<file path="config.mk">
export PLATFORM = asap7
export DESIGN_NAME = fx3_chk_buf
export DESIGN_NICKNAME = d
export VERILOG_FILES = /design/src/rtl/fx3_chk_buf.sv
export SDC_FILE = /design/constraint.sdc
export NUM_CORES = 1
export LEC_CHECK = 0
export BUFFER_PORTS_ARGS = -buffer_cell BUFx4_ASAP7_75t_R
export CAP_MARGIN = 40
export CORE_ASPECT_RATIO = 2
export CORE_UTILIZATION = 50
export CORNER = WC
export DETAILED_ROUTE_END_ITERATION = 8
export PLACE_DENSITY = 0.78
export SLEW_MARGIN = 15
export SYNTH_ARGS = -nofsm -noshare
export SYNTH_HDL_FRONTEND = slang
export SYNTH_SLANG_ARGS = --single-unit
export TNS_END_PERCENT = 30
</file>
<file path="constraint.sdc">
# times in ps, capacitances in fF
create_clock -name clk -period 460 [get_ports clk]
set_clock_uncertainty 15 [all_clocks]
set_input_delay 92 -clock clk [delete_from_list [all_inputs] [get_ports clk]]
set_output_delay 92 -clock clk [all_outputs]
set_load 5 [all_outputs]
</file>
<file path="src/rtl/fx3_chk_buf.sv">
// Expected-word store for one loopback round: written in order, read in order at the read pointer.
`default_nettype none

module fx3_chk_buf #(
  parameter int unsigned DATA_WIDTH = 32,
  parameter int unsigned BURST_LEN  = 4,
  parameter int unsigned PTR_W      = 3
) (
  input  logic                  clk,
  input  logic                  rst,
  input  logic                  clear_i,
  input  logic                  wr_en_i,
  input  logic [DATA_WIDTH-1:0] wr_data_i,
  input  logic                  rd_adv_i,
  output logic [PTR_W-1:0]      wr_ptr_o,
  output logic [PTR_W-1:0]      rd_ptr_o,
  output logic [DATA_WIDTH-1:0] rd_word_o
);

  logic [DATA_WIDTH-1:0] mem_q [BURST_LEN];
  logic [PTR_W-1:0]      wr_ptr_q;
  logic [PTR_W-1:0]      rd_ptr_q;

  always_ff @(posedge clk or negedge rst) begin
    if (!rst) begin
      for (int i = 0; i < int'(BURST_LEN); i++) mem_q[i] <= '0;
      wr_ptr_q <= '0;
      rd_ptr_q <= '0;
    end else if (clear_i) begin
      for (int i = 0; i < int'(BURST_LEN); i++) mem_q[i] <= '0;
      wr_ptr_q <= '0;
      rd_ptr_q <= '0;
    end else begin
      for (int i = 0; i < int'(BURST_LEN); i++) begin
        if (wr_en_i && (wr_ptr_q == PTR_W'(i))) mem_q[i] <= wr_data_i;
      end
      if (wr_en_i)  wr_ptr_q <= wr_ptr_q + PTR_W'(1);
      if (rd_adv_i) rd_ptr_q <= rd_ptr_q + PTR_W'(1);
    end
  end

  // The read pointer may sit one past the last entry; that slot reads as zero.
  always_comb begin
    rd_word_o = '0;
    for (int i = 0; i < int'(BURST_LEN); i++) begin
      if (rd_ptr_q == PTR_W'(i)) rd_word_o = mem_q[i];
    end
  end

  assign wr_ptr_o = wr_ptr_q;
  assign rd_ptr_o = rd_ptr_q;

endmodule

`default_nettype wire

</file>
# Word level (Yosys, flattened, before mapping)
# Index checks and enable logic that the tools add are counted.
dict set report word_totals {
  register_bits 134
  inputBits 37
  out_inout_bits 38
  elab_cells 39
}
dict set report classes {
  add_sub_neg 2
  n_eq_ne 6
  muxes 13
  reduce_logical 12
}
# operator n
set op_table {}
lappend op_table {{32-bit two-way mux} 8}
lappend op_table {{128-bit two-way mux} 1}
lappend op_table {{3-bit by 2-bit equality test with 1-bit output, second input constant} 4}
lappend op_table {{3-bit two-way mux} 4}
lappend op_table {{2-bit nonzero test} 6}
lappend op_table {{3-bit by 1-bit adder with 3-bit output, second input constant} 2}
lappend op_table {{3-bit by 1-bit equality test with 1-bit output, second input constant} 2}
lappend op_table {{3-bit logical NOT} 2}
lappend op_table {{1-bit logical AND} 4}

# Logic depth before layout (Yosys ltp)
dict set report logic_depth {
  ltp_word 5
  depth_mapped 6
  mapped_depth_nobuf 3
}

# Worst setup path after synthesis
# Ideal clock, no wire load.
dict set report synth_timing {
  kind {register to output}
  startpoint {register rd_ptr_q[1], in the netlist rd_ptr_o[1]}
  endpoint {output port rd_word_o[13]}
  arrival_ps 317.6
  required_ps 353.0
  path_slack_ps 35.4
  path_stages_with_launch 6
  path_buffers 2
  path_cell_list {DFFASRHQNx1 -> BUFx6f -> INVx1 -> BUFx2 -> AND4x1 -> OR3x1}
}
dict set report synth_between {
  elab_chain_len 5
  elab_cells_between_ends 8
  classes_between {3 x eq/ne; 4 x mux; 1 x reduce/logical}
}
# element line
set synth_lines {}
lappend synth_lines {{from (decl)} 22} ;# logic [PTR_W-1:0] rd_ptr_q;
lappend synth_lines {{from (signal assigned)} 38} ;# if (rd_adv_i) rd_ptr_q <= rd_ptr_q + PTR_W'(1);
lappend synth_lines {{3-bit logical NOT} 46} ;# if (rd_ptr_q == PTR_W'(i)) rd_word_o = mem_q[i];
lappend synth_lines {{32-bit two-way mux (3 in series)} 46}
lappend synth_lines {{32-bit two-way mux *} 46}
lappend synth_lines {{to (decl)} 17} ;# output logic [DATA_WIDTH-1:0] rd_word_o
# Mark *: on every way between the ends. The rest lies on a longest branch, timed or not.

# Worst setup path in the final report
dict set report layout_timing {
  startpoint {register rd_ptr_q[0], in the netlist rd_ptr_o[0]}
  endpoint {output port rd_word_o[29]}
}
# The elaborated chain is that of the path after synthesis.

==> metrics.txt <==
status=finished, violations left; failing checks=setup timing; die height=around 23 microns; clock-pin slew on the worst setup and hold paths=between 20 and 25 ps; post-route ant nets=0; Via density=roughly 7.7; Fin. Hold Viols=0; WL M3=1700 microns; root buffer cell=BUFx4; final core utilization=about three fifths; CORE AREA=roughly 220 sq um; Final Cycle Share=129%; Distinct cells, synth=30; Synth top area share=approximately 44%; vias in the first global route=8554; CTS tree=done; largest net degree at the start of global routing=53; final worst slack=-132 ps; dominant synthesized flop cell=DFFASRHQNx1; Tmin final=between 500 and 600 ps; Crit path required time=between 300 and 400 ps; Initial Util=51.0%; fin nets=about 1100; Worst EP arrival=roughly 490 ps; asr flop ratio synth=100%; first-pass GRT wire length=between 4000 and 5000 microns; Clock Tree Buf Depth=2; register area share after synthesis=between 40% and 50%; Diodes inserted=0; IO buf count=74; RSZ-0062 raised after global routing=yes; DR DRC count=0; Pwr per Cell Area=approximately 4300 nW/um^2; Cell Area, Synth=approximately 110 sq um; Pleak=approximately 1800 nW; GRT Overall Usage=about an eighth; worst slew pin tran=232 ps; routability cong.=roughly 0.57; CP startpoint kind=register; detailed router's first-iteration violation count=310; Congestion Overflow GR=0; Tot Pwr=~0.60 mW; top post-synthesis cells by area=DFFASRHQNx1 (44%), OA211x2 (10%), AO21x1 (6.7%); Yosys top cell by area=DFFASRHQNx1; IO Pins=75; Routed WL per cell=~2.5 microns; MaxCap Viol Count=0; DR vias=approximately 9200; worst skew pair latency=approximately 120 ps; First-pass DRT Iterations=4; Hold WC Path Type=in2reg; Relative slew margins=approximately 28%; Routed WL=roughly 3000 microns; number of clock sinks=between 100 and 150; WS Path Type=reg2out; fmax=1690 MHz; DRT M2 WL=approximately 820 microns; Crit Path Max Fanout=9; Post-Synthesis Cells=around 840; Critical Path Sink Type=output port; P&R area growth vs syn=21.6%; Synthesis Warnings=1; Site Rows=between 70 and 80; H-tree Lvls=4; WL M4=around 380 microns; worst vdd ir=between 0.002 and 0.003 V; TritonCTS buffer count=17; Seq cells post-synth=134; die width=between 10 and 15 microns; full die area=slightly below 300 sq um; average cell area after synthesis=roughly 0.14 sq um; Final Max Tran Viols=0; layout cell share with drive strength beyond 1=35.8%; HPWL Detailed=~1900 microns; Final setup viols=36
[where the power goes]
group          switching (mW)  internal, mW  leakage [nW]  total, mW
Combinational          0.0889        0.0675          1410      0.158
Clock                  0.0992         0.164          97.1      0.264
Sequential            0.00564         0.174           250      0.180
Total                   0.194         0.406          1760      0.601
[critical path, stage by stage (launching register included)]
cell,delay (ps)
DFFASRHQNx1,94
BUFx3,46
NOR2x2,30
BUFx6f,39
AO32x1,57
OR3x2,59
BUFx6f,32
[path summary, 6_finish.rpt]
kind / depth (start not counted) / slack, ps / to / startpoint
worst max-delay path: 6 / -132 / rd_word_o[29] / rd_ptr_o[0]
worst min-delay path: 3 / 19 / wr_ptr_o[2] / clear_i
worst max register to register: 4 / 47 / mem_q[1] / wr_ptr_o[2]
worst min register to register: 2 / 102 / mem_q[88] / mem_q[88]
max in group asynchronous: 4 / 272 / mem_q[84] / rst
min in group asynchronous: 3 / 22 / mem_q[97] / rst
[routing by layer]
metal / GRT usage [%] / share of wire [%] / vias up
M1: - / - / 3236
M2: 24.6 / 27 / 5001
M3: 28.2 / 57 / 882
M4: 2.83 / 13 / 95
M5: 3.62 / 3.2 / 0
M6: 0 / 0 / 0
M7: 0 / 0 / -
[repair_timing]
action / CTS / global route
endpoints found under the hold margin: 47 / 0
endpoints found under the setup margin: 38 / 38
gates cloned: 6 / 1
setup buffers: 5 / 2
resized for setup: 116 / 17
pin swaps: 21 / 20
hold buffers: 4 / 0
[flip-flops by register name (all words and copies together), names as in the netlist]
register and cells:
wr_ptr_o 3, mem_q 128, rd_ptr_o 3
[cell type report]
class	count	area [sq um]
tap	156	4.55
clock buffer	26	4.72
tie	134	5.86
sequential	134	50.8
inverter	134	6.11
timing repair buffer	143	18.2
clock inverter	2	0.146
fill	1194	85.1
multi-input combinational	473	48.5
[cell usage in the layout, fill, tap and decap left out, types with 4 or more instances in the layout]
cell type,instances
BUFx4,37
AND2x2,35
INVx1,127
AO21x1,88
AND4x1,63
DFFASRHQNx1,134
BUFx6f,53
AND5x1,32
BUFx12f,12
BUFx3,15
OR3x2,8
OA211x2,98
AO32x1,31
BUFx10,20
BUFx2,24
TIEHIx1,134
OR3x1,24
NOR2x1,34
AO21x2,43
INVx3,4
[metrics by stage]
step | std cells | hold slack (ps) | setup slack [ps] | setup TNS (ps) | cell area [sq um]
finish | 1202 | 19.0 | -132 | -3913 | 139
global placement | 1156 | 100 | -6.81 | -50.6 | 128
floorplan | 971 | 48.8 | 35.4 | 0 | 120
CTS | 1199 | 10.8 | -123 | -3748 | 138
detailed placement | 1156 | 101 | -14.7 | -172 | 128
global route | 1202 | 9.74 | -146 | -4503 | 139
[cell families after synthesis]
kind of cell	Yosys count	share of synthesized area [%]
DFF	134	44.5
buffers and inverters	230	13.1
other	1	0.0383
AOI/OAI and AO/OA	263	24.0
and+or+nand+nor	208	18.1
xor gates and xnor gates	2	0.281
[synthesized netlist by cell type (24+ instances only)]
cell         instances
AND2x2              35
OA211x2             98
AO32x1              31
AND4x1              63
AO21x2              43
AND5x1              32
OR3x1               24
DFFASRHQNx1        134
NOR2x1              34
BUFx3               35
INVx1              132
AO21x1              88
BUFx2               48
Note: power is estimated with default switching activity, not from simulation.
